`config.mk`:
```
export PLATFORM = asap7
export DESIGN_NAME = redirect_ctrl
export DESIGN_NICKNAME = d
export VERILOG_FILES = /design/src/rtl/redirect_ctrl_pkg.sv /design/src/rtl/redirect_ctrl_age_sel.sv /design/src/rtl/redirect_ctrl.sv
export SDC_FILE = /design/constraint.sdc
export NUM_CORES = 1
export LEC_CHECK = 0
export BUFFER_PORTS_ARGS = -buffer_cell BUFx2_ASAP7_75t_R
export CAP_MARGIN = 20
export CELL_PAD_IN_SITES_DETAIL_PLACEMENT = 0
export CELL_PAD_IN_SITES_GLOBAL_PLACEMENT = 1
export CORE_MARGIN = 1
export CORE_UTILIZATION = 43
export CORNER = TC
export CTS_CLUSTER_SIZE = 12
export DETAILED_ROUTE_END_ITERATION = 10
export PLACE_DENSITY_LB_ADDON = 0.1
export SYNTH_ARGS = -nofsm -noshare
export SYNTH_HDL_FRONTEND = slang
export SYNTH_HIERARCHICAL = 1
export SYNTH_MINIMUM_KEEP_SIZE = 0
export SYNTH_SLANG_ARGS = --single-unit
```
`constraint.sdc`:
```
# times in ps, capacitances in fF
create_clock -name clk -period 965 [get_ports clk]
set_input_delay 241.25 -clock clk [delete_from_list [all_inputs] [get_ports clk]]
set_output_delay 241.25 -clock clk [all_outputs]
set_load 2 [all_outputs]
```
`src/rtl/redirect_ctrl_pkg.sv`:
```
// Shared types and constants for the redirect/flush sequencer.
// ROB_DEPTH = 2**ROB_W; epochs wrap modulo 2**EPOCH_W.
package redirect_ctrl_pkg;

    localparam int ROB_W     = 4;
    localparam int EPOCH_W   = 2;
    localparam int SRC_IDX_W = 2;

    typedef enum logic [1:0] {
        RD_IDLE,
        RD_FLUSH,
        RD_DRAIN,
        RD_REDIR
    } redir_state_e;

    // Distance from the ROB head; smaller means older.
    function automatic logic [ROB_W-1:0] rob_age(input logic [ROB_W-1:0] idx,
                                                 input logic [ROB_W-1:0] head);
        return idx - head;
    endfunction

endpackage

```
`src/rtl/redirect_ctrl_age_sel.sv`:
```
// Oldest-eligible redirect picker: epoch filter plus ROB-age priority, ties to lowest index.
module redirect_ctrl_age_sel
    import redirect_ctrl_pkg::*;
#(
    parameter int NSRC = 2
) (
    input  logic [NSRC-1:0]         src_valid,
    input  logic [NSRC*ROB_W-1:0]   src_rob_idx,
    input  logic [NSRC*EPOCH_W-1:0] src_epoch,
    input  logic [ROB_W-1:0]        rob_head,
    input  logic [EPOCH_W-1:0]      cur_epoch,
    input  logic                    seq_active,
    input  logic [ROB_W-1:0]        pend_age,
    output logic                    win_valid,
    output logic [SRC_IDX_W-1:0]    win_idx
);

    logic [EPOCH_W-1:0] prev_epoch;
    logic [ROB_W-1:0]   best_age;
    logic [ROB_W-1:0]   age;
    logic [EPOCH_W-1:0] ep;
    logic               elig;

    assign prev_epoch = cur_epoch - EPOCH_W'(1);

    always_comb begin
        win_valid = 1'b0;
        win_idx   = '0;
        best_age  = '0;
        age       = '0;
        ep        = '0;
        elig      = 1'b0;
        for (int i = 0; i < NSRC; i++) begin
            age  = rob_age(src_rob_idx[i*ROB_W +: ROB_W], rob_head);
            ep   = src_epoch[i*EPOCH_W +: EPOCH_W];
            // Previous-epoch requests only matter if they are older than what is in flight.
            elig = src_valid[i] &&
                   ((ep == cur_epoch) ||
                    (seq_active && (ep == prev_epoch) && (age < pend_age)));
            if (elig && (!win_valid || (age < best_age))) begin
                win_valid = 1'b1;
                win_idx   = SRC_IDX_W'(i);
                best_age  = age;
            end
        end
    end

endmodule

```
`src/rtl/redirect_ctrl.sv`:
```
// Redirect/flush sequencer: picks the oldest live redirect, bumps the epoch,
// pulses a backend flush, drains, then steers fetch to the new PC.
module redirect_ctrl
    import redirect_ctrl_pkg::*;
#(
    parameter int NSRC         = 2,
    parameter int FLUSH_CYCLES = 2
) (
    input  logic                    clk,
    input  logic                    rst_n,
    input  logic [NSRC-1:0]         src_valid,
    input  logic [NSRC*32-1:0]      src_pc,
    input  logic [NSRC*ROB_W-1:0]   src_rob_idx,
    input  logic [NSRC*EPOCH_W-1:0] src_epoch,
    input  logic [ROB_W-1:0]        rob_head,
    output logic [EPOCH_W-1:0]      cur_epoch,
    output logic                    flush_valid,
    output logic [ROB_W-1:0]        flush_rob_idx,
    output logic                    fetch_redirect_valid,
    output logic [31:0]             fetch_redirect_pc,
    input  logic                    fetch_redirect_ready,
    output logic                    busy
);

    // state    | meaning
    // RD_IDLE  | no redirect in flight
    // RD_FLUSH | one-cycle backend flush pulse
    // RD_DRAIN | wait FLUSH_CYCLES cycles for the backend to settle
    // RD_REDIR | present new PC to fetch until accepted

    localparam int CNT_W = (FLUSH_CYCLES > 1) ? $clog2(FLUSH_CYCLES) : 1;

    redir_state_e        state, state_nxt;
    logic [31:0]         pend_pc;
    logic [ROB_W-1:0]    pend_rob_idx;
    logic [ROB_W-1:0]    pend_age;
    logic [CNT_W-1:0]    cnt;
    logic                win_valid;
    logic [SRC_IDX_W-1:0] win_idx;
    logic [31:0]         win_pc;
    logic [ROB_W-1:0]    win_rob;

    // Head keeps moving while the flush retires, so age is re-derived every cycle.
    assign pend_age = rob_age(pend_rob_idx, rob_head);
    assign busy     = (state != RD_IDLE);

    redirect_ctrl_age_sel #(.NSRC(NSRC)) u_age_sel (
        .src_valid   (src_valid),
        .src_rob_idx (src_rob_idx),
        .src_epoch   (src_epoch),
        .rob_head    (rob_head),
        .cur_epoch   (cur_epoch),
        .seq_active  (busy),
        .pend_age    (pend_age),
        .win_valid   (win_valid),
        .win_idx     (win_idx)
    );

    always_comb begin
        win_pc  = '0;
        win_rob = '0;
        for (int i = 0; i < NSRC; i++) begin
            if (win_idx == SRC_IDX_W'(i)) begin
                win_pc  = src_pc[i*32 +: 32];
                win_rob = src_rob_idx[i*ROB_W +: ROB_W];
            end
        end
    end

    always_ff @(posedge clk or negedge rst_n) begin
        if (!rst_n) begin
            state        <= RD_IDLE;
            cur_epoch    <= '0;
            pend_pc      <= '0;
            pend_rob_idx <= '0;
            cnt          <= '0;
        end else begin
            state <= state_nxt;
            if (win_valid) begin
                pend_pc      <= win_pc;
                pend_rob_idx <= win_rob;
                cur_epoch    <= cur_epoch + EPOCH_W'(1);
            end
            if (state == RD_FLUSH) begin
                cnt <= CNT_W'(FLUSH_CYCLES - 1);
            end else if ((state == RD_DRAIN) && (cnt != '0)) begin
                cnt <= cnt - CNT_W'(1);
            end
        end
    end

    always_comb begin
        state_nxt            = state;
        flush_valid          = 1'b0;
        flush_rob_idx        = '0;
        fetch_redirect_valid = 1'b0;
        fetch_redirect_pc    = '0;
        case (state)
            RD_IDLE: ;
            RD_FLUSH: begin
                flush_valid   = 1'b1;
                flush_rob_idx = pend_rob_idx;
                state_nxt     = RD_DRAIN;
            end
            RD_DRAIN: begin
                if (cnt == '0) state_nxt = RD_REDIR;
            end
            RD_REDIR: begin
                fetch_redirect_valid = 1'b1;
                fetch_redirect_pc    = pend_pc;
                if (fetch_redirect_ready) state_nxt = RD_IDLE;
            end
            default: state_nxt = RD_IDLE;
        endcase
        // A new accepted redirect always restarts the sequence, even over a fetch fire.
        if (win_valid) state_nxt = RD_FLUSH;
    end

endmodule

```
==> metrics.md, run 1 <==
| Metric | Value |
|---|---|
| Outcome | `finished, final reports clean` |
| Endpoint type of the worst setup path | `flop` |
| CORE AREA | `around 110 um^2` |
| Synth cell types | `30` |
| Fmax | `1.476 GHz` |
| CTS buffer count | `5` |
| N_diodes | `0` |
| DR vias/cell | `~5.9` |
| Synth Area per Inst | `approximately 0.13 um^2` |
| Vias in the first global route | `between 3000 and 4000` |
| Worst-skew pair later-pin latency | `about 53 ps` |
| WP data required | `997 ps` |
| Total grt overflow | `0` |
| Post-synth top area share | `roughly 34%` |
| WL per Instance | `1.616 um` |
| Final period util | `about 70%` |
| Flops & latches, synth | `between 40 and 50` |
| Hold_sp | `pend_pc[17]$_DFFE_PN0P_` |
| Ratio of cells with drive above 1 in the final layout | `between 40 and 50%` |
| M4 wire length | `96 um` |
| Clock Power Share | `about 7.6%` |
| Top FF cell, synth | `DFFASRHQNx1` |
| Hold Path Class | `reg -> reg` |
| Leak | `a little under 0.04 uW` |
| TritonCTS clock tree | `done` |
| Synth Instances | `345` |
| Global-route wire length before repair | `between 1.5 and 2 mm` |
| Worst Reg-to-Reg Cells | `13` |
| Pwr Density | `about 5500 nW/um^2` |
| Worst path cell trace | `BUFx2, NAND2x1, FAx1, INVx1, OA211x2, AO21x1, MAJx2, MAJx2, AO32x1, AOI21x1, BUFx6f, NAND2x1, OA21x2, OAI22x1` |
| Die height | `12.36 um` |
| CP startpoint kind | `primary input` |
| Setup violation total in the final timing report | `0` |
| Nets | `about 580` |
| Initial core utilization | `a little over two fifths` |
| Max-slew headroom | `a little under two fifths` |
| Placement Rows | `38` |
| Clock Root Buffer | `BUFx2` |
| Setup TNS | `0 ps` |
| Number of synthesis warnings | `33` |
| Async set-reset flop share out of synthesis | `100.0%` |
| Worst R2R End | `pend_pc[5]$_DFFE_PN0P_` |
| Net load switching power | `142.4 uW` |
| R2r startpoint | `pend_rob_idx[0]$_DFFE_PN0P_` |
| Flop pwr share | `~29%` |
| Slowest stage delay, CP | `68 ps` |
| Clock Skew | `approximately 4.5 ps` |
| Routed Antenna Nets | `0` |
| Slew @ Worst Pin | `around 200 ps` |
| Switching Fraction | `a little under half` |
| H-tree depth | `2` |
| Post-CTS setup buffers | `0` |
| Final Max Slew Viols | `0` |
| Worst reg-to-reg setup slack | `roughly 410 ps` |
| Minimum clock period | `between 600 and 700 ps` |
| Logic gate share of total power | `around 63%` |
| Post-DP Area | `56.31 um^2` |
| WHS Path Cells | `1` |
| P_int | `between 150 and 200 uW` |
| Chip width | `~12 um` |
| Post-Syn Area | `~46 um^2` |
| PostCTS Resize Cnt | `0` |
| Sequential area share after synthesis | `between 30% and 40%` |
| Placer Congestion | `around 0.51` |
| Cts hold-fix bufs | `0` |
| Kind of critical path | `in -> reg` |
| Final core utilization | `a little over half` |
| Max-cap violation count | `0` |
| RSZ-0062 raised after global routing | `false` |
| Clock buffer depth | `2` |
| Overall Global Routing Usage | `around 7.5%` |
| DP HPWL | `~720 um` |
| Largest net degree at the start of global routing | `57` |
| Final Hold Fails | `0` |
| Fill count | `approximately 700` |
| Worst Path Max Fanout | `56` |
| Drt pass-1 iters | `3` |
| Synth-to-Final Area Change | `23.29%` |
| Crit path arrival time | `709 ps` |
| Via Count | `about 3400` |
| Slowest-stage cell, CP | `AOI21x1` |
| Clock sink total | `41` |
| IO buf count | `between 100 and 150` |
| Final WL | `approximately 920 um` |
| Total power draw | `310.1 uW` |
| Cell taking the most area after synthesis | `DFFASRHQNx1` |
| Overall die area | `about 150 um^2` |
| 1st-iter DRT viols | `56` |
| Worst Hold End | `pend_pc[17]$_DFFE_PN0P_` |
| Io pins | `126` |
| DRC violations left | `0` |
| Wl on M2 | `~330 um` |
| M3 wire length | `around 440 um` |
| Hold Worst Slack | `around 56 ps` |
| Reg clk slew, reported paths | `36 ps` |
| Synth area leaders | `DFFASRHQNx1, OAI22x1, OA21x2` |
| Worst vdd ir | `approximately 2300 uV` |
| Post-route cell area | `~57 um^2` |
layout make-up:
type / count / area [um^2] / share of cell area [%]
clock buffers: 8 / 0.5832 / 1.025
flip-flops and latches: 41 / 15.54 / 27.32
repair buffers: 127 / 9.346 / 16.43
well taps: 76 / 2.216 / 3.895
multi-input cells: 219 / 24.80 / 43.59
tie cells: 42 / 1.837 / 3.229
inverters: 58 / 2.566 / 4.511
placed cells by master (no fill, tap or decap), drive strengths merged, types with 6 or more instances in the layout:
cell / synthesis / routed
AO21: 6 / 6
DFFASRHQN: 41 / 41
OAI22: 36 / 36
OA21: 41 / 41
NOR2: 36 / 36
NAND2: 43 / 43
TIEHI: 1 / 41
XNOR2: 16 / 16
BUF: 25 / 135
MAJ: 8 / 8
INV: 58 / 58
synthesized netlist by cell type (all sizes together), types with 5 or more instances:
cell type and instances:
AND2 5, INV 58, OA21 41, BUF 25
XNOR2 16, NOR2 36, NAND2 43, MAJ 8
AO21 6, OAI22 36, DFFASRHQN 41
how the worst max path moves through the flow:
stage | start | to | slack, ps
after floorplan | rob_head[0] | pend_pc[10]$_DFFE_PN0P_ | 339
final | rob_head[0] | pend_pc[1]$_DFFE_PN0P_ | 288
after detailed placement | rob_head[0] | pend_pc[19]$_DFFE_PN0P_ | 232
after global routing | rob_head[0] | pend_pc[1]$_DFFE_PN0P_ | 270
after global placement | rob_head[0] | pend_pc[13]$_DFFE_PN0P_ | 240
after CTS | rob_head[0] | pend_pc[21]$_DFFE_PN0P_ | 290
critical path: cells and delay by family:
family / cells / cell delay, ps
compound gates: 6 / 197
fa+ha+maj: 3 / 101
buf+inv: 3 / 111
simple gates: 2 / 40
registers in the layout, indices dropped and copies added (netlist names):
name / count
cur_epoch: 2
pend_pc: 32
pend_rob_idx: 4
state: 2
cnt: 1
power groups by stage:
| stage | clock network (uW) | registers, uW | logic [uW] |
|---|---|---|---|
| finish | 23.6 | 89.8 | 197 |
| global route | 25.6 | 91.3 | 207 |
| CTS | 24.3 | 90.1 | 199 |
| detailed placement | 0 | 91.8 | 198 |
| global placement | 0 | 91.4 | 197 |
| floorplan | 0 | 88.8 | 192 |
metrics by stage:
stage          std cells  setup WS, ps
4_1_cts              571         290.5
3_3_place_gp         563         239.7
3_5_place_dp         563         232.4
6_report             571         287.6
2_1_floorplan        385         339.4
5_1_grt              571         270.2
logic make-up after synthesis:
kind of cell | after synthesis | share of synthesized area [%]
adders and majority gates | 12 | 4.044
buffers and inverters | 83 | 12.39
DFF | 41 | 33.68
xor gates and xnor gates | 20 | 7.014
AOI/OAI and AO/OA | 93 | 24.36
and+or+nand+nor | 94 | 18.33
other | 2 | 0.1896
per-layer routing:
metal  share of wire, %  track usage, %  up-vias
M1                    -               -     1350
M2                   36           15.26     1769
M3                   48           15.34      184
M4                   10           3.757       71
M5                  5.6           2.600        0
M6                    0               0        0
M7                    0               0        -
No activity file was read; power rests on OpenSTA's default activity.
==> inputs of run 2 (changes only) <==
--- a/config.mk
+++ b/config.mk
@@ -10,7 +10,7 @@
 export CELL_PAD_IN_SITES_DETAIL_PLACEMENT = 0
 export CELL_PAD_IN_SITES_GLOBAL_PLACEMENT = 1
 export CORE_MARGIN = 1
-export CORE_UTILIZATION = 43
+export CORE_UTILIZATION = 36
 export CORNER = TC
 export CTS_CLUSTER_SIZE = 12
 export DETAILED_ROUTE_END_ITERATION = 10
==> constraint.sdc (replaced) <==
# times in ps, capacitances in fF
create_clock -name clk -period 545 [get_ports clk]
set_input_delay 136.25 -clock clk [delete_from_list [all_inputs] [get_ports clk]]
set_output_delay 136.25 -clock clk [all_outputs]
set_load 2 [all_outputs]
==> metrics.md, run 2 (same netlist as run 1, synthesis figures left out) <==
| Metric | Value |
|---|---|
| Slew @ Worst Pin | `201.6 ps` |
| Ratio of cells with drive above 1 in the final layout | `about 45%` |
| DRC violations left | `0` |
| Max reg flops | `32` |
| Setup violation total in the final timing report | `0` |
| Overall die area | `roughly 180 um^2` |
| Largest delay share family, worst path | `compound AO/OA/AOI/OAI gates` |
| Total grt overflow | `0` |
| CTS buffer count | `5` |
| Most frequent cells in the layout | `BUFx2, INVx1, NAND2x1` |
| Post-CTS setup buffers | `0` |
| M4 wire length | `about 90 um` |
| Max-slew headroom | `37.01%` |
| Final Max Slew Viols | `0` |
| Initial core utilization | `36.94%` |
| Slowest-stage cell, CP | `FAx1` |
| Vias in the first global route | `around 3400` |
| Nets | `between 500 and 600` |
| Minimum clock period | `slightly below 500 ps` |
| Wl on M2 | `approximately 370 um` |
| Clock buffer depth | `2` |
| Endpoint type of the worst setup path | `flop` |
| Top sig layer | `M5` |
| Reg clk slew, reported paths | `about 23 ps` |
| WP data required | `slightly below 600 ps` |
| Clock Skew | `between 3 and 4 ps` |
| Worst vdd ir | `between 6000 and 7000 uV` |
| N_diodes | `0` |
| Synth-to-Final Area Change | `25.53%` |
| Die height | `between 10 and 15 um` |
| R2r startpoint | `pend_rob_idx[0]$_DFFE_PN0P_` |
| Final WL | `about 960 um` |
| Biggest register | `pend_pc` |
| Overall Global Routing Usage | `roughly 6.7%` |
| Hold Path Class | `reg -> reg` |
| Worst Path Max Fanout | `37` |
| Final Hold Fails | `0` |
| Final period util | `between 80% and 90%` |
| Cts hold-fix bufs | `0` |
| Pre-CTS WS | `slightly below 4 ps` |
| Io pins | `roughly 130` |
| Crit path arrival time | `about 520 ps` |
| Buf/Inv on CP | `3` |
| Slowest stage delay, CP | `approximately 43 ps` |
| Largest regs | `pend_pc (32), pend_rob_idx (4)` |
| Worst R2R End | `pend_pc[31]$_DFFE_PN0P_` |
| CP startpoint | `rob_head[0]` |
| Drt pass-1 iters | `4` |
| Placer Congestion | `roughly 0.52` |
| Worst-skew pair later-pin latency | `roughly 56 ps` |
| CORE AREA | `approximately 120 um^2` |
| Kind of critical path | `in -> reg` |
| CP startpoint kind | `primary input` |
| Stages on worst setup path | `14` |
| Fmax | `2.059 GHz` |
| Worst Reg-to-Reg Cells | `13` |
| PostCTS Resize Cnt | `0` |
| RSZ-0062 raised after global routing | `false` |
| IO buf count | `approximately 130` |
| Chip width | `13.32 um` |
| DP HPWL | `about 750 um` |
| Worst reg-to-reg setup slack | `65 ps` |
| M3 wire length | `approximately 420 um` |
| Clock Root Buffer | `BUFx4` |
| Pwr Density | `roughly 9800 nW/um^2` |
| Worst path cell trace | `BUFx2, NAND2x1, FAx1, INVx1, OA211x2, AO21x1, MAJx2, MAJx2, AO32x1, AOI21x1, BUFx10, NAND2x1, OA21x2, OAI22x1` |
| Placement Rows | `41` |
| WL per Instance | `1.644 um` |
| H-tree depth | `2` |
| Largest net degree at the start of global routing | `42` |
| 1st-iter DRT viols | `69` |
| Setup TNS | `0 ps` |
| Max-cap violation count | `0` |
| TritonCTS clock tree | `done` |
| Leak | `around 0.040 uW` |
| DR vias/cell | `about 5.8` |
| Outcome | `finished, final reports clean` |
| Total power draw | `570.1 uW` |
| Commonest non-fill, non-tap cell in the layout | `BUFx2` |
| Clock sink total | `roughly 40` |
| Crit path to | `pend_pc[31]$_DFFE_PN0P_` |
| Via Count | `roughly 3400` |
| Post-route setup slack | `~59 ps` |
| Routed Antenna Nets | `0` |
| Global-route wire length before repair | `approximately 1.6 mm` |
run 2: changes by cell type in the layout (fill, tap and decap cells not counted), sizes merged:
cell / change
BUF: +4
INV: +1
run 2: area by class of cell:
cell class | instances | area, um^2
sequential | 41 | 15.54
timing repair buffer | 132 | 9.958
clock inverter | 1 | 0.07290
fill | 727 | 67.01
multi-input combinational | 219 | 24.80
tap | 82 | 2.391
tie | 42 | 1.837
clock buffer | 7 | 0.7582
inverter | 58 | 2.566
run 2: worst min-delay path by stage:
stage / cells past startpoint / slack [ps] / endpoint / start
final: 1 / 57 / pend_pc[14]$_DFFE_PN0P_ / pend_pc[14]$_DFFE_PN0P_
after global routing: 1 / 60 / pend_pc[14]$_DFFE_PN0P_ / pend_pc[14]$_DFFE_PN0P_
after CTS: 1 / 58 / pend_pc[14]$_DFFE_PN0P_ / pend_pc[14]$_DFFE_PN0P_
after detailed placement: 1 / 59 / pend_pc[2]$_DFFE_PN0P_ / pend_pc[2]$_DFFE_PN0P_
after global placement: 1 / 59 / pend_pc[24]$_DFFE_PN0P_ / pend_pc[24]$_DFFE_PN0P_
after floorplan: 1 / 57 / pend_pc[0]$_DFFE_PN0P_ / pend_pc[0]$_DFFE_PN0P_
run 2: per-layer routing:
layer | global-route usage [%] | vias up
M1 | - | 1359
M2 | 14.85 | 1770
M3 | 12.22 | 196
M4 | 3.066 | 73
M5 | 3.038 | 0
M6 | 0 | 0
M7 | 0 | -
run 2: metrics by stage:
stage          cells  cell area, um^2  utilization [%]  hold slack [ps]
2_1_floorplan    385            47.90                -            57.22
3_3_place_gp     574            57.10            45.70            58.69
3_5_place_dp     574            57.10            45.70            58.76
4_1_cts          582            57.93            46.36            58.02
5_1_grt          582            57.93            46.36            59.68
6_report         582            57.93            46.36            57.39
run 2: power breakdown:
part           switching [uW]  internal (uW)
sequential               32.9            127
clock                    28.3           25.3
combinational             194            162
total                     256            314
run 2: worst reg2reg max path, stage by stage, from the launching register on:
cell	delay, ps
DFFASRHQNx1	88
NAND2x1	32
FAx1	43
INVx1	16
OA211x2	33
AO21x1	24
MAJx2	30
MAJx2	29
AO32x1	35
AOI21x1	26
BUFx10	37
NAND2x1	32
OA21x2	20
OAI22x1	15
==> inputs of run 3 (changes only) <==
--- a/config.mk
+++ b/config.mk
@@ -5,6 +5,7 @@
 export SDC_FILE = /design/constraint.sdc
 export NUM_CORES = 1
 export LEC_CHECK = 0
+export ABC_CLOCK_PERIOD_IN_PS = 545
 export BUFFER_PORTS_ARGS = -buffer_cell BUFx2_ASAP7_75t_R
 export CAP_MARGIN = 20
 export CELL_PAD_IN_SITES_DETAIL_PLACEMENT = 0
@@ -14,7 +15,7 @@
 export CORNER = TC
 export CTS_CLUSTER_SIZE = 12
 export DETAILED_ROUTE_END_ITERATION = 10
-export PLACE_DENSITY_LB_ADDON = 0.1
+export PLACE_DENSITY_LB_ADDON = 0.3
 export SYNTH_ARGS = -nofsm -noshare
 export SYNTH_HDL_FRONTEND = slang
 export SYNTH_HIERARCHICAL = 1
==> metrics.md, run 3 (same netlist as run 1, synthesis figures left out) <==
| Metric | Value |
|---|---|
| Ratio of cells with drive above 1 in the final layout | `44.69%` |
| Worst Hold End | `pend_pc[16]$_DFFE_PN0P_` |
| Placer Congestion | `roughly 0.53` |
| Worst Reg-to-Reg Cells | `13` |
| Post-route cell area | `57.85 um^2` |
| IO buf count | `125` |
| Largest regs | `pend_pc (32), pend_rob_idx (4)` |
| Nets | `~590` |
| Minimum clock period | `485.4 ps` |
| Die height | `around 13 um` |
| Clock sink total | `41` |
| Chip width | `13.32 um` |
| R2r startpoint | `pend_rob_idx[0]$_DFFE_PN0P_` |
| Io pins | `126` |
| Cts hold-fix bufs | `0` |
| Post-DP Area | `57.10 um^2` |
| Slew @ Worst Pin | `between 150 and 200 ps` |
| Hold_sp | `pend_pc[16]$_DFFE_PN0P_` |
| Vias in the first global route | `3398` |
| Worst reg-to-reg setup slack | `between 70 and 80 ps` |
| WL per Instance | `1.654 um` |
| RSZ-0062 raised after global routing | `false` |
| Max reg flops | `32` |
| Crit path arrival time | `approximately 520 ps` |
| Leak | `0.03981 uW` |
| Clock Skew | `around 3.3 ps` |
| Global-route wire length before repair | `around 1.6 mm` |
| Switching Fraction | `between 40% and 50%` |
| Post-CTS setup buffers | `0` |
| Kind of critical path | `in -> reg` |
| Pre-CTS WS | `0.6961 ps` |
| Most frequent cells in the layout | `BUFx2, INVx1, NAND2x1` |
| DP HPWL | `roughly 770 um` |
| Biggest register | `pend_pc` |
| Total grt overflow | `0` |
| Via Count | `3445` |
| Overall Global Routing Usage | `under 10%` |
| Worst-skew pair later-pin latency | `between 50 and 60 ps` |
| WHS Path Cells | `1` |
| TritonCTS clock tree | `done` |
| Routed Antenna Nets | `0` |
| Overall die area | `between 150 and 200 um^2` |
| WP data required | `about 580 ps` |
| Clock buffer depth | `2` |
| P_int | `~320 uW` |
| DR vias/cell | `between 5 and 6` |
| Fmax | `about 2.1 GHz` |
| Worst Path Max Fanout | `31` |
| Endpoint type of the worst setup path | `flop` |
| Worst R2R End | `pend_pc[17]$_DFFE_PN0P_` |
| Commonest non-fill, non-tap cell in the layout | `BUFx2` |
| N_diodes | `0` |
| Setup TNS | `0 ps` |
| Hold Path Class | `reg -> reg` |
| H-tree depth | `2` |
| Clock Root Buffer | `BUFx4` |
| 1st-iter DRT viols | `51` |
| DRC violations left | `0` |
| Net load switching power | `255.0 uW` |
| Drt pass-1 iters | `2` |
| Placement Rows | `41` |
| Initial core utilization | `a little under two fifths` |
| Flop pwr share | `~28%` |
| CORE AREA | `around 120 um^2` |
| Final Max Slew Viols | `0` |
| Setup violation total in the final timing report | `0` |
| Post-route setup slack | `59.60 ps` |
| Clock Power Share | `under 10%` |
| Synth-to-Final Area Change | `25.37%` |
| CP startpoint kind | `primary input` |
| Outcome | `finished, final reports clean` |
| Reg clk slew, reported paths | `approximately 23 ps` |
| Logic gate share of total power | `between 60 and 70%` |
| Pwr Density | `9856 nW/um^2` |
| Final WL | `961 um` |
| Max-slew headroom | `38.56%` |
| Final Hold Fails | `0` |
| Largest net degree at the start of global routing | `42` |
| PostCTS Resize Cnt | `0` |
| CTS buffer count | `5` |
| Max-cap violation count | `0` |
| Worst vdd ir | `6999 uV` |
| Final period util | `between 80% and 90%` |
-- run 3: metrics by stage --
| step | hold slack [ps] | power, uW | util, % | cells |
|---|---|---|---|---|
| finish | 57.80 | 570.2 | 46.31 | 581 |
| detailed placement | 58.77 | 524.7 | 45.70 | 574 |
| floorplan | 57.22 | 496.8 | - | 385 |
| global route | 59.11 | 597.0 | 46.31 | 581 |
| CTS | 58.06 | 575.5 | 46.31 | 581 |
| global placement | 58.31 | 521.9 | 45.70 | 574 |
-- run 3: worst max-delay path, stage by stage --
cell and delay (ps):
BUFx2 29, NAND2x1 21, FAx1 44, INVx1 19
OA211x2 33, AO21x1 24, MAJx2 29, MAJx2 28
AO32x1 35, AOI21x1 23, BUFx6f 34, NAND2x1 15
OA21x2 20, OAI22x1 14
-- run 3: cell type report --
cell class / count / area, um^2
clock buffer: 7 / 0.7582
timing repair buffer: 132 / 9.958
tie: 42 / 1.837
fill: 678 / 67.08
tap: 82 / 2.391
inverter: 58 / 2.566
multi-input combinational: 219 / 24.80
sequential: 41 / 15.54
-- run 3: how the worst max path moves through the flow --
| stage | end | startpoint |
|---|---|---|
| 3_5_place_dp | pend_pc[17]$_DFFE_PN0P_ | rob_head[0] |
| 3_3_place_gp | pend_pc[17]$_DFFE_PN0P_ | rob_head[0] |
| 6_report | pend_pc[17]$_DFFE_PN0P_ | rob_head[0] |
| 2_1_floorplan | pend_pc[10]$_DFFE_PN0P_ | rob_head[0] |
| 5_1_grt | pend_pc[20]$_DFFE_PN0P_ | rob_head[0] |
| 4_1_cts | pend_pc[17]$_DFFE_PN0P_ | rob_head[0] |
-- run 3: power groups by stage --
stage / sequential, uW / clock [uW] / combinational [uW]
finish: 160 / 51.7 / 359
global route: 162 / 55.4 / 379
CTS: 160 / 52.5 / 363
detailed placement: 162 / 0 / 362
global placement: 162 / 0 / 360
floorplan: 157 / 0 / 340
-- run 3: per-layer routing --
metal	vias up	routed length, um	global-route usage [%]
M5	0	77	3.293
M2	1810	344	13.78
M7	-	0	0
M1	1358	-	-
M4	80	97	3.379
M3	197	442	12.89
M6	0	0	0
